$ cat config.mk
export PLATFORM = ihp-sg13g2
export DESIGN_NAME = vector_serializer
export DESIGN_NICKNAME = d
export VERILOG_FILES = /design/src/rtl/vec_pkg.sv /design/src/rtl/vector_ring.sv /design/src/rtl/vector_serializer.sv
export SDC_FILE = /design/constraint.sdc
export NUM_CORES = 1
export LEC_CHECK = 0
export ABC_AREA = 0
export BUFFER_PORTS_ARGS = -buffer_cell sg13g2_buf_2
export CAP_MARGIN = 15
export CORE_MARGIN = 24
export CORE_UTILIZATION = 61
export DETAILED_ROUTE_END_ITERATION = 16
export GPL_TIMING_DRIVEN = 1
export PLACE_DENSITY = 0.78
export REMOVE_ABC_BUFFERS = 1
export SYNTH_ARGS = -nofsm -noshare
export SYNTH_HDL_FRONTEND = slang
export SYNTH_SLANG_ARGS = --single-unit
$ cat constraint.sdc
create_clock -name clk -period 1.37 [get_ports clk]
set_input_delay 0.274 -clock clk [delete_from_list [all_inputs] [get_ports clk]]
set_output_delay 0.274 -clock clk [all_outputs]
set_load 0.1 [all_outputs]
$ cat src/rtl/vec_pkg.sv
// Shared vector definitions for the serializer and the receive buffer.
// Both ends agree on the vector width and on MSB-first bit order.
package vec_pkg;

    localparam int VEC_WIDTH = 8;
    localparam int BITCNT_W  = $clog2(VEC_WIDTH);

    typedef logic [VEC_WIDTH-1:0] vec_t;

endpackage

$ cat src/rtl/vector_ring.sv
// Vector ring buffer: storage, write/read pointers and occupancy level.
// Push is taken only when not full. Pop is taken only when not empty.
// Flush clears both pointers and the level, and it overrides push and pop.
// Slot contents are never reset; only the pointers decide what is valid.
module vector_ring
    import vec_pkg::*;
#(
    parameter  int NB_VECTORS = 16,
    localparam int PTR_W      = $clog2(NB_VECTORS),
    localparam int LVL_W      = PTR_W + 1
) (
    input  logic             clk,
    input  logic             rst_n,
    input  logic             push,
    input  vec_t             push_data,
    input  logic             pop,
    input  logic             flush,
    output vec_t             head,
    output logic [LVL_W-1:0] level,
    output logic             full
);

    vec_t             mem [NB_VECTORS];
    logic [PTR_W-1:0] wr_ptr_q, wr_ptr_d;
    logic [PTR_W-1:0] rd_ptr_q, rd_ptr_d;
    logic [LVL_W-1:0] level_q, level_d;
    logic             push_ok;
    logic             pop_ok;

    assign full    = (level_q == LVL_W'(NB_VECTORS));
    assign push_ok = push & ~full & ~flush;
    assign pop_ok  = pop & (level_q != '0) & ~flush;
    assign head    = mem[rd_ptr_q];
    assign level   = level_q;

    // Next pointer and level values; pointers wrap naturally at the ring depth.
    always_comb begin
        wr_ptr_d = wr_ptr_q;
        rd_ptr_d = rd_ptr_q;
        level_d  = level_q;
        if (flush) begin
            wr_ptr_d = '0;
            rd_ptr_d = '0;
            level_d  = '0;
        end else begin
            if (push_ok) wr_ptr_d = wr_ptr_q + 1'b1;
            if (pop_ok)  rd_ptr_d = rd_ptr_q + 1'b1;
            level_d = level_q + LVL_W'(push_ok) - LVL_W'(pop_ok);
        end
    end

    // Pointer and level registers.
    always_ff @(posedge clk or negedge rst_n) begin
        if (!rst_n) begin
            wr_ptr_q <= '0;
            rd_ptr_q <= '0;
            level_q  <= '0;
        end else begin
            wr_ptr_q <= wr_ptr_d;
            rd_ptr_q <= rd_ptr_d;
            level_q  <= level_d;
        end
    end

    // Storage write. The array has no reset.
    always_ff @(posedge clk) begin
        if (push_ok) mem[wr_ptr_q] <= push_data;
    end

endmodule

$ cat src/rtl/vector_serializer.sv
// Vector serializer: buffers pushed vectors and sends them out MSB first,
// one bit per request cycle.
//
// Push handshake: a vector is taken on a rising edge where vector_valid and
// vector_ready are both high. vector_ready depends only on the registered
// level, so a pop in the same cycle does not free a slot for that push.
// vector_valid may be raised or dropped at any time, and vector may change
// freely while vector_valid is low.
//
// bitcnt == 0 means that no vector is being sent. The vector being sent is
// held in the shift register and is not counted in level.
module vector_serializer
    import vec_pkg::*;
#(
    parameter  int NB_VECTORS = 16,
    localparam int LVL_W      = $clog2(NB_VECTORS) + 1
) (
    input  logic             clk,
    input  logic             rst_n,
    input  vec_t             vector,
    input  logic             vector_valid,
    output logic             vector_ready,
    input  logic             flush,
    input  logic             bit_req,
    output logic             bit_out,      // serial data bit
    output logic             bit_valid,
    output logic [LVL_W-1:0] level
);

    logic                head;
    vec_t                head_vec;
    logic                ring_full;
    logic                pop;
    logic [BITCNT_W-1:0] bitcnt_q, bitcnt_d;
    vec_t                shreg_q, shreg_d;
    logic                bit_q, bit_d;
    logic                bit_valid_q, bit_valid_d;

    vector_ring #(
        .NB_VECTORS (NB_VECTORS)
    ) u_ring (
        .clk       (clk),
        .rst_n     (rst_n),
        .push      (vector_valid),
        .push_data (vector),
        .pop       (pop),
        .flush     (flush),
        .head      (head_vec),
        .level     (level),
        .full      (ring_full)
    );

    assign vector_ready = ~ring_full;
    assign head         = head_vec[VEC_WIDTH-1];
    assign bit_out      = bit_q;
    assign bit_valid    = bit_valid_q;

    // Choose the next bit. The choice is: continue the vector in flight, start
    // the next vector from the ring head, or send nothing.
    always_comb begin
        bitcnt_d    = bitcnt_q;
        shreg_d     = shreg_q;
        bit_d       = 1'b0;
        bit_valid_d = 1'b0;
        pop         = 1'b0;
        if (flush) begin
            bitcnt_d = '0;
        end else if (bit_req) begin
            if (bitcnt_q != '0) begin
                bit_d       = shreg_q[VEC_WIDTH-1];
                bit_valid_d = 1'b1;
                shreg_d     = shreg_q << 1;
                bitcnt_d    = bitcnt_q + 1'b1;
            end else if (level != '0) begin
                bit_d       = head;
                bit_valid_d = 1'b1;
                shreg_d     = head_vec << 1;
                bitcnt_d    = BITCNT_W'(1);
                pop         = 1'b1;
            end
        end
    end

    // Bit counter and output registers.
    always_ff @(posedge clk or negedge rst_n) begin
        if (!rst_n) begin
            bitcnt_q    <= '0;
            bit_q       <= 1'b0;
            bit_valid_q <= 1'b0;
        end else begin
            bitcnt_q    <= bitcnt_d;
            bit_q       <= bit_d;
            bit_valid_q <= bit_valid_d;
        end
    end

    // Shift register. It has no reset; bitcnt decides whether its contents are used.
    always_ff @(posedge clk) begin
        shreg_q <= shreg_d;
    end

endmodule

Word level (Yosys, flattened, before mapping)
Memories as Yosys holds them, arrays and structs flattened. Index checks and enable logic that the tools add are counted.

Bits in read-only memories: 0. Input bits: 13. Output and inout port bits: 8. Logic and storage cells: 54. Bits in latches: 0. Memories kept: 1. Memory bits (writable): 128. Register bits after elaboration: 25.

Memories: u_ring.mem (words 16, width 8, read ports 1, clocked after memory_dff 0, wr ports 1, RTL line vector_ring.sv:23) `vec_t mem [NB_VECTORS];`.

Bitwise gates (word level): 6. Equality and inequality tests: 1. Mux-type cells: 24. Add/subtract/negate cells: 5. Magnitude comparators: 0. Divide/modulo/power cells: 0. Multipliers: 0. Reductions and logical operators: 9. Shift operators: 0.

Operators by type and width (number): $mux 4 (4); $mux 8 (2); $mux 1 (13); $mux 3 (4); $add 4x1->4 const B (2); $reduce_bool 2->1 (4); $reduce_bool 3->1 (2); $add 5x1->5 (1); $eq 5x5->1 const B (1); $mux 5 (1); $reduce_bool 5->1 (1); $sub 5x1->5 (1); $and 1x1->1 (4); $add 3x1->3 const B (1); $reduce_and 3->1 (1); $not 1->1 (2); $reduce_and 2->1 (1).

Depth between registers and ports, before layout
Gate-level depths: netlist of the first run.

Word-level depth: 9. Mapped depth: 8. Gate-level depth less buffers: 6.

By module
Synthesis of the first run repeated with hierarchy kept, for this count alone.

Cells, all modules: 558. Area, all modules: 13748.7 um^2.

By module, submodules not included: vector_ring (instances 1, area each 12676.6 um^2, sequential area each 6907.4 um^2, cells an instance 493); vector_serializer (instances 1, area each 1072.1 um^2, sequential area each 587.9 um^2, cells an instance 65).

Worst setup path before layout of the first run
OpenSTA, ideal clock, no wires.

Path kind: reg2reg. From: register u_ring.level_q[0] (netlist: u_ring.level[0]). To: memory u_ring.mem[14][0] (netlist name). Required time: 1248 ps. Clock period less this slack: 1921 ps. Path buffers: 2. Stages on the path, launching flop included: 8. Setup time: 122 ps. Setup slack: -551 ps. Data arrival time: 1798 ps. Cells stage by stage: dfrbpq_1 -> buf_8 -> nor4_2 -> nand2_2 -> and3_1 -> nand2_1 -> buf_4 -> mux2_1.

Cells in the longest elaborated chain, start to end: 6.

Ends and longest elaborated chain: start: declaration (RTL line vector_ring.sv:26) `logic [LVL_W-1:0] level_q, level_d;`; start signal: assignment (RTL line vector_ring.sv:61) `level_q <= level_d;`; $eq 5x5->1 (RTL line vector_ring.sv:30) `assign full = (level_q == LVL_W'(NB_VECTORS));`; $not 1->1; net vector_ready (RTL line vector_serializer.sv:22) `output logic vector_ready,`; $and 1x1->1 (2 in a row) (RTL line vector_ring.sv:31) `assign push_ok = push & ~full & ~flush;`; $mux 1 (RTL line vector_ring.sv:67) `if (push_ok) mem[wr_ptr_q] <= push_data;`; $mux 1 (implied by the code) (RTL line vector_ring.sv:67); end: declaration (RTL line vector_ring.sv:23).

The timed path passes the listed nets, and every way through them passes these cells.

Final worst setup path of the first run
From: register u_ring.level_q[0] (netlist: u_ring.level[0]). To: output port vector_ready.

Cells in the longest elaborated chain, start to end: 2.

Ends and longest elaborated chain: $eq 5x5->1 (RTL line vector_ring.sv:30); $not 1->1 (RTL line vector_serializer.sv:53) `assign vector_ready = ~ring_full;`; end: declaration (RTL line vector_serializer.sv:22).

No other way between the ends.

==> impl_metrics.tcl, run 1 <==
set metrics [dict create \
    status "finished, violations left" \
    violations "fanout limit" \
    ir_worst_vdd_mv 15.14 \
    cts_buffer_depth 3 \
    seq_area_frac_synth 0.5655 \
    grt_max_degree 17 \
    grt_usage 0.07963 \
    max_freq_mhz 733.4 \
    timing.final.max_slew_violations 0 \
    postSynthCellCount 522 \
    reg2reg_slack_ns 0.08 \
    vias 4647 \
    place_congestion 0.5022 \
    p_total_uw 13300 \
    antenna_found_initial 0 \
    hp-class "primary input to asynchronous set/reset pin" \
    hpwl_um 16270 \
    max_cap_violations 0 \
    worstPathCellList "nor4_2 -> buf_4 -> nand2_2 -> buf_8" \
    syn2layout_area_growth_pct 22.60 \
    worstSetupEndpoint "vector_ready" \
    path_clk_slew_ns 0.03 \
    h-tree-depth 5 \
    cts_sinks 153 \
    postSynthAreaPerCell_sq_um 25.39 \
    crit_start "u_ring.level[0]$_DFF_PN0_" \
    drive_gt1_frac 0.1519 \
    finalHoldViolCount 0 \
    crit_slowest_cell "dfrbpq_1" \
    cp_top_family "buffers and inverters" \
    synthTopCellsByArea "dfrbpq_1 57%, mux2_1 18%, mux4_1 9.8%, buf_8 1.8%, a21oi_1 1.5%" \
    die-area_sq_um 38180 \
    synth_top_area_frac 0.5655 \
    die_h_um 195.4 \
    synth.distinct_cells 34 \
    layout_min_cycle_time_ns 1.363 \
    ys_seq_elements 153 \
    grt_overflow 0 \
    rr_endpoint "u_ring.mem[0][0]$_DFFE_PP_" \
    leakagePower_uw 0.4457 \
    syn-cell-area_sq_um 13250 \
    max_slew_margin 0.8863 \
    routedWlPerCell_um 30.00 \
    start_util 0.6262 \
    numCtsBuffers 49 \
    dp.cells 697 \
    worstMarginPinSlew_ns 0.2850 \
    ctsHoldBuffers 0 \
    fillers 747 \
    nets 765 \
    cts_tree "done" \
    well_tap_count 0 \
    ys.flop_type "dfrbpq_1" \
    worst-path-buf-inv 2 \
    rsz0062_at_grt "yes" \
    ys_warn_count 1 \
    fp.coreArea_sq_um 21170 \
    drt-total-wl_um 22710 \
    clock_skew_ns 0.03270 \
    finalNonFillerCells 757 \
    r2r-start "u_ring.level[2]$_DFF_PN0_" \
    crit_path_end_kind "output pin" \
    grt_pass1_vias 4935 \
    num_rows 38 \
    arrival_ns 1.09 \
    clk_latency_ns 0.39 \
    io_buffers 20 \
    viasPerCell 6.139 \
    crit_fanout 4 \
    antenna_cells 0 \
    fin_crit_sh 0.9952 \
    io_pins 21 \
    grt_pass1_wl_um 34750 \
    worstRegToRegCells 7 \
    worst-path-stages 4 \
    drv_fanout 1 \
    power.density_nw_per_um2 818.5 \
    die_width_um 195.4 \
    critPathKind "flip-flop to output pin" \
    drc 0 \
    ant_nets 0 \
    critPathLaunchType "flip-flop" \
    critPathMaxStageDelay_ns 0.18 \
    cts_root_buffer "buf_8" \
    synth_largest_area_cell "dfrbpq_1" \
    setup_viol 0 \
    drt_iter0_drc 181 \
    first_pass_iters 5 \
    cp_data_required_time_ns 1.10 \
]
## placed cells by master, fill, tap and decap left out, types with 6 or more instances in the layout
cell type	n
dfrbpq_1	151
tiehi	135
mux2_1	134
buf_1	53
buf_8	46
mux4_1	34
a21oi_1	22
buf_2	22
nor2_1	21
buf_16	16
inv_1	14
a22oi_1	13
buf_4	12
nand3_1	10
nand2_1	10
nor2b_1	9
nand2_2	6
xor2_1	6
## registers in the layout, indices dropped and copies added, names as in the netlist
name             flops
shreg_q              7
bit_valid            1
bit_out              1
u_ring.mem         128
u_ring.rd_ptr_q      4
u_ring.level         5
bitcnt_q             3
u_ring.wr_ptr_q      4
## logic make-up after synthesis
family | count (synthesis) | synth area share
buffers and inverters | 63 | 0.05106
other | 1 | 0.0005476
and+or+nand+nor | 85 | 0.05914
DFF | 153 | 0.5655
AOI/OAI and AO/OA | 42 | 0.03159
xor gates and xnor gates | 10 | 0.01095
muxes | 168 | 0.2812
## routing by layer
layer / track usage / up-vias / wire length, um
Metal5: 0 / - / 28
Metal4: 0.005055 / 9 / 879
Metal3: 0.1251 / 123 / 9792
Metal1: - / 2378 / -
Metal2: 0.1968 / 2137 / 12010
## cell type report
class                           instances  area, sq um  share of cell area
Multi-Input combinational cell        305         5115              0.3148
Sequential cell                       153         7499              0.4615
Clock inverter                          7        38.10            0.002345
Timing Repair Buffer                  100         1065             0.06554
Tie cell                              135        979.8             0.06029
Inverter                                8        48.99            0.003015
Clock buffer                           49         1504             0.09256
## per-stage QoR
stage	hold slack [ns]	TNS, ns	utilization	setup slack [ns]	cell area (sq um)
global placement	0.2833	0	0.6841	0.01723	14480
CTS	0.07753	-0.01269	0.7584	-0.01269	16050
detailed placement	0.2898	-0.7567	0.6845	-0.07439	14490
global route	0.03384	-0.7889	0.7677	-0.1218	16250
finish	0.08519	0	0.7677	0.006509	16250
floorplan	0.2663	-49.37	-	-0.7492	13600
## power by group
group	switching [uW]	internal [uW]
sequential	190	6720
clock	1530	3480
combinational	646	735
total	2370	10900
## worst min-delay path by stage
stage                                     from  slack (ns)  depth (start not counted)             endpoint
final                                    rst_n        0.09                          1    bit_out$_DFF_PN0_
after global routing                     rst_n        0.03                          1    bit_out$_DFF_PN0_
after detailed placement  shreg_q[7]$_DFFE_PP_        0.29                          2    bit_out$_DFF_PN0_
after global placement    shreg_q[7]$_DFFE_PP_        0.28                          2    bit_out$_DFF_PN0_
after floorplan           shreg_q[7]$_DFFE_PP_        0.27                          2    bit_out$_DFF_PN0_
after CTS                                rst_n        0.08                          1  bit_valid$_DFF_PN0_
## synthesized netlist by cell type, types with 2 or more instances
cell type and number:
dfrbpq_1 153, mux2_1 134, mux4_1 34, buf_1 27
a21oi_1 22, nor2_1 21, a22oi_1 13, buf_2 12
buf_8 10, nand2_1 10, nand3_1 10, nor2b_1 9
inv_1 7, buf_4 6, nand2_2 6, xor2_1 6
nor3_1 5, nor4_1 5, nand2b_1 4, o21ai_1 4
xnor2_1 4, and2_1 3, nand3b_1 3, nand4_1 3
a21oi_2 2
## repair_timing
action,CTS,global route
pin swaps,0,2
setup buffers,0,4
setup endpoints to repair,6,53
resized for setup,4,24
(Power assumes the default switching activity.)
==> run 2: changes to the inputs <==
--- a/config.mk
+++ b/config.mk
@@ -13,7 +13,9 @@
 export DETAILED_ROUTE_END_ITERATION = 16
 export GPL_TIMING_DRIVEN = 1
 export PLACE_DENSITY = 0.78
+export RECOVER_POWER = 100
 export REMOVE_ABC_BUFFERS = 1
+export SETUP_SLACK_MARGIN = 0.05
 export SYNTH_ARGS = -nofsm -noshare
 export SYNTH_HDL_FRONTEND = slang
 export SYNTH_SLANG_ARGS = --single-unit
==> run 2 against run 1 <==
Against the previous run:
- the run still ends with fanout limit unresolved
- worst setup slack better by 0.078 ns
- via count rose by 1.7%
- critical path depth decreased by 1
- largest cell class unchanged
==> impl_metrics.tcl, run 2 (synthesis gave the netlist of run 1 again) <==
set metrics [dict create \
    status "finished, violations left" \
    violations "fanout limit" \
    clk_latency_ns 0.37 \
    place_congestion 0.5022 \
    timing.setup.tns_ns 0 \
    drc 0 \
    path_clk_slew_ns 0.03 \
    max_cap_violations 0 \
    power_frac_clock 0.374 \
    hp-class "primary input to flip-flop" \
    grtUsagemetal3 0.1259 \
    timing.final.max_slew_violations 0 \
    max_slew_margin 0.8306 \
    reg2reg_slack_ns 0.08 \
    critPathMaxStageDelay_ns 0.20 \
    crit_slowest_cell "nor4_2" \
    grt_util_metal4 0.005515 \
    critPathLaunchType "flip-flop" \
    max_freq_mhz 778.2 \
    antenna_cells 0 \
    fp.coreArea_sq_um 21170 \
    cts_root_buffer "buf_8" \
    cp_data_required_time_ns 1.10 \
    drt_iter0_drc 229 \
    r2r-start "u_ring.level[0]$_DFF_PN0_" \
    critPathKind "flip-flop to output pin" \
    worstRegToRegCells 10 \
    rsz0062_at_grt "yes" \
    power.density_nw_per_um2 808.9 \
    seq_area_sq_um 7506 \
    p_sw_uw 2424 \
    hpwl_um 16270 \
    layout_min_cycle_time_ns 1.285 \
    worst-path-stages 3 \
    worstSetupEndpoint "vector_ready" \
    cp_top_family "simple AND/OR/NAND/NOR gates" \
    start_util 0.6262 \
    drv_fanout 1 \
    arrival_ns 1.01 \
    drt-total-wl_um 23630 \
    io_pins 21 \
    grt.busiest_layer "Metal2" \
    detailed_place.area_sq_um 14490 \
    leakagePower_uw 0.4377 \
    grt_pass1_wl_um 34990 \
    worstMarginPinSlew_ns 0.4248 \
    antenna_found_initial 0 \
    cts_sinks 153 \
    seq_power_share 0.516 \
    largest_reg_flops 128 \
    ir_worst_vdd_mv 7.147 \
    top_register "u_ring.mem" \
    num_rows 38 \
    first_pass_iters 4 \
    numCtsBuffers 49 \
    p_int_uw 10990 \
    final_common_cell "dfrbpq_1" \
    drive_gt1_frac 0.1895 \
    final_cell_area_sq_um 16590 \
    ctsHoldBuffers 0 \
    grt_max_degree 17 \
    swShare 0.1807 \
    cts_buffer_depth 3 \
    die_width_um 195.4 \
    cts_tree "done" \
    h-tree-depth 5 \
    pre_cts_ws_ns -0.07439 \
    grt_pass1_vias 4956 \
    syn2layout_area_growth_pct 25.13 \
    setup_viol 0 \
    mostFrequentLayoutCells "147 x dfrbpq_1, 135 x tiehi, 134 x mux2_1, 61 x buf_8, 54 x buf_1" \
    ant_nets 0 \
    use_metal2 0.1976 \
    crit_fanout 2 \
    worstPathCellList "nor4_2 -> nand2_2 -> buf_8" \
    die_h_um 195.4 \
    multiInputGateArea_sq_um 5196 \
    crit_start "u_ring.level[0]$_DFF_PN0_" \
    fin_crit_sh 0.9380 \
    comb_power_share 0.110 \
    well_tap_count 0 \
    io_buffers 20 \
    die-area_sq_um 38180 \
    finalHoldViolCount 0 \
    nets 773 \
    clock_skew_ns 0.01270 \
    rr_endpoint "shreg_q[5]$_DFFE_PP_" \
    grt_overflow 0 \
    routedWlPerCell_um 30.89 \
    crit_path_end_kind "output pin" \
    worst-path-buf-inv 1 \
    fillers 704 \
    layout_setup_ws_ns 0.08493 \
    grt_usage 0.08013 \
    viasPerCell 6.178 \
    vias 4726 \
]
run 2: changes by cell type in the layout (fill, tap and decap cells not counted), moves of 4 or more:
cell	before	now
buf_8	46	61
buf_4	12	4
a21oi_1	22	17
a21oi_2	2	7
dfrbpq_1	151	147
dfrbpq_2	2	6
nand2_1	10	6
nand2_2	6	10
nor2_1	21	17
nor2_2	0	4
run 2: power by group through the flow:
stage | Clock [uW] | Combinational (uW) | Sequential [uW]
2_1_floorplan | 0 | 854 | 7030
3_3_place_gp | 0 | 1310 | 6930
3_5_place_dp | 0 | 1340 | 6950
4_1_cts | 5040 | 1380 | 6910
5_1_grt | 5260 | 1580 | 6950
6_report | 5020 | 1480 | 6920
run 2: what timing repair did:
item                                    CTS  global route
resized for setup                         7            66
pin swaps                                 1             7
endpoints found under the setup margin    6           130
setup buffers                             5             8
cloned                                    0             0
run 2: worst min path at each step:
stage               slack, ns                          to                 start  cells after the start
floorplan                0.27           bit_out$_DFF_PN0_  shreg_q[7]$_DFFE_PP_                      2
global placement         0.28           bit_out$_DFF_PN0_  shreg_q[7]$_DFFE_PP_                      2
detailed placement       0.29           bit_out$_DFF_PN0_  shreg_q[7]$_DFFE_PP_                      2
CTS                      0.08         bit_valid$_DFF_PN0_                 rst_n                      1
global route             0.10  u_ring.mem[2][3]$_DFFE_PP_             vector[3]                      2
finish                   0.12  u_ring.mem[2][3]$_DFFE_PP_             vector[3]                      2
run 2: metal layers:
| metal | routed length (um) | vias up |
|---|---|---|
| Metal2 | 12700 | 2213 |
| Metal5 | 0 | - |
| Metal4 | 983 | 0 |
| Metal1 | - | 2395 |
| Metal3 | 9948 | 118 |
run 2: area by class of cell:
class,count,share of cell area
clock inverters,7,0.002297
inverters,8,0.003063
repair buffers,108,0.07899
multi-input cells,305,0.3133
flip-flops and latches,153,0.4526
tie cells,135,0.05907
clock buffers,49,0.09069
run 2: stage by stage:
step | hold slack, ns | instances | power [uW] | utilization
finish | 0.1206 | 765 | 13420 | 0.7836
floorplan | 0.2663 | 601 | 7884 | -
CTS | 0.07753 | 758 | 13320 | 0.7620
detailed placement | 0.2898 | 697 | 8291 | 0.6845
global placement | 0.2833 | 696 | 8244 | 0.6841
global route | 0.1011 | 765 | 13800 | 0.7836
run 2: worst reg2reg max path, stage by stage, from the launching register on:
cell and delay [ns]:
dfrbpq_1 0.18, nor4_2 0.20, buf_2 0.16, buf_2 0.09, nand2_2 0.07, o21ai_1 0.10, buf_2 0.13, inv_4 0.05
buf_8 0.08, nor2_2 0.06, a21oi_2 0.03
==> run 3: changes to the inputs <==
--- a/config.mk
+++ b/config.mk
@@ -9,10 +9,11 @@
 export BUFFER_PORTS_ARGS = -buffer_cell sg13g2_buf_2
 export CAP_MARGIN = 15
 export CORE_MARGIN = 24
-export CORE_UTILIZATION = 61
+export CORE_UTILIZATION = 30
+export CTS_CLUSTER_SIZE = 6
 export DETAILED_ROUTE_END_ITERATION = 16
 export GPL_TIMING_DRIVEN = 1
-export PLACE_DENSITY = 0.78
+export PLACE_DENSITY = 0.41
 export RECOVER_POWER = 100
 export REMOVE_ABC_BUFFERS = 1
 export SETUP_SLACK_MARGIN = 0.05
==> run 3 against run 2 <==
Against the previous run:
- the flow still finishes with violations (fanout limit)
- power grew 0.47%
- sequential power about the same
- worst setup slack worse by 0.014 ns
- largest cell class unchanged
- global-route usage decreased by 2.6 points
- largest power group unchanged
==> impl_metrics.tcl, run 3 (synthesis gave the netlist of run 1 again) <==
set metrics [dict create \
    seq_area_sq_um 7497 \
    drive_gt1_frac 0.1760 \
    fin_crit_sh 0.9481 \
    layout_min_cycle_time_ns 1.299 \
    max_freq_mhz 769.9 \
    vias 4493 \
    grt_overflow 0 \
    top_register "u_ring.mem" \
    io_pins 21 \
    clk_latency_ns 0.38 \
    power.density_nw_per_um2 804.5 \
    ctsHoldBuffers 0 \
    arrival_ns 1.56 \
    setup_viol 0 \
    crit_fanout 6 \
    antenna_cells 0 \
    cts_tree "done" \
    max_slew_margin 0.8305 \
    die-area_sq_um 66660 \
    drt_iter0_drc 120 \
    place_congestion 0.4577 \
    timing.final.max_slew_violations 0 \
    grt_usage 0.05396 \
    critPathLaunchType "flip-flop" \
    dp.cells 703 \
    first_pass_iters 4 \
    hp-class "primary input to flip-flop" \
    reg2reg_slack_ns 0.07 \
    num_rows 54 \
    fp.coreArea_sq_um 42820 \
    io_buffers 20 \
    viasPerCell 5.731 \
    hpwl_um 19180 \
    cp_data_required_time_ns 1.63 \
    h-tree-depth 5 \
    cts_root_buffer "buf_8" \
    timing.setup.tns_ns 0 \
    drc 0 \
    violations "fanout limit" \
    finalHoldViolCount 0 \
    postLayoutCoreUtil 0.3913 \
    die_h_um 258.2 \
    final_common_cell "dfrbpq_1" \
    grt_max_degree 17 \
    drv_fanout 1 \
    nets 792 \
    die_width_um 258.2 \
    ir_worst_vdd_mv 7.372 \
    cts_buffer_depth 3 \
    clock_skew_ns 0.01368 \
    numCtsBuffers 49 \
    p_total_uw 13480 \
    r2r-start "u_ring.wr_ptr_q[0]$_DFFE_PN0P_" \
    crit_path_end_kind "flip-flop" \
    grt_pass1_wl_um 39200 \
    routedWlPerCell_um 33.38 \
    path_clk_slew_ns 0.03 \
    mostFrequentLayoutCells "152 x dfrbpq_1, 135 x tiehi, 134 x mux2_1, 65 x buf_1, 55 x buf_8" \
    max_cap_violations 0 \
    grt_pass1_vias 5041 \
    well_tap_count 0 \
    syn2layout_area_growth_pct 26.41 \
    rsz0062_at_grt "yes" \
    hold_ws_ns 0.1074 \
    crit_start "u_ring.wr_ptr_q[0]$_DFFE_PN0P_" \
    fillers 2578 \
    ant_nets 0 \
    largest_reg_flops 128 \
    multiInputGateArea_sq_um 5155 \
    critPathKind "flip-flop to flip-flop" \
    antenna_found_initial 0 \
    hp-start "vector[2]" \
    leakagePower_uw 1.745 \
    start_util 0.3096 \
    cts_sinks 153 \
    drt-total-wl_um 26170 \
    worstMarginPinSlew_ns 0.4250 \
    status "finished, violations left" \
    finalNonFillerCells 784 \
]
[run 3: changes by cell type in the layout (fill, tap and decap cells not counted), sizes merged]
cell	change
buf	+19
[run 3: critical path, cell delays in order, from the launching register on]
cell	delay [ns]
dfrbpq_1	0.28
buf_1	0.15
nand4_1	0.19
nor3_2	0.13
buf_2	0.11
buf_2	0.14
mux2_1	0.18
[run 3: worst paths after layout]
path,endpoint,cells past startpoint
min in group asynchronous,u_ring.rd_ptr_q[2]$_DFFE_PN0P_,1
hold / removal,u_ring.mem[11][2]$_DFFE_PP_,2
max in group asynchronous,u_ring.level[1]$_DFF_PN0_,2
setup / recovery,u_ring.mem[7][0]$_DFFE_PP_,6
hold reg to reg,shreg_q[7]$_DFFE_PP_,2
setup reg to reg,u_ring.mem[7][0]$_DFFE_PP_,6
[run 3: power by group]
group | switching (uW) | total [uW] | internal, uW
logic | 712 | 1540 | 826
registers | 185 | 6900 | 6720
clock network | 1560 | 5040 | 3480
[run 3: cell type report]
type / count / area share
inverter: 8 / 0.002924
clock buffer: 49 / 0.08978
multi-input combinational: 305 / 0.3077
clock inverter: 7 / 0.002274
sequential: 153 / 0.4475
timing repair buffer: 127 / 0.09140
tie: 135 / 0.05848
[run 3: timing repair]
action	in CTS	in global routing
endpoints found under the setup margin	57	71
gates resized for setup	3	34
setup buffers	8	17
pin swaps	2	11
[run 3: stage by stage]
stage	cell area, sq um	worst slack (ns)
after floorplan	13600	-0.7492
after global placement	14700	-0.05262
after detailed placement	14700	-0.07131
after CTS	16320	0.02709
after global routing	16750	-0.02446
final	16750	0.07110
[run 3: metal layers]
metal	vias to the layer above	part of all wire	GRT usage	wire, um
Metal5	-	0	0	0
Metal4	0	0.0025	0	65
Metal3	10	0.49	0.09675	12830
Metal2	2051	0.51	0.1212	13270
Metal1	2432	-	-	-
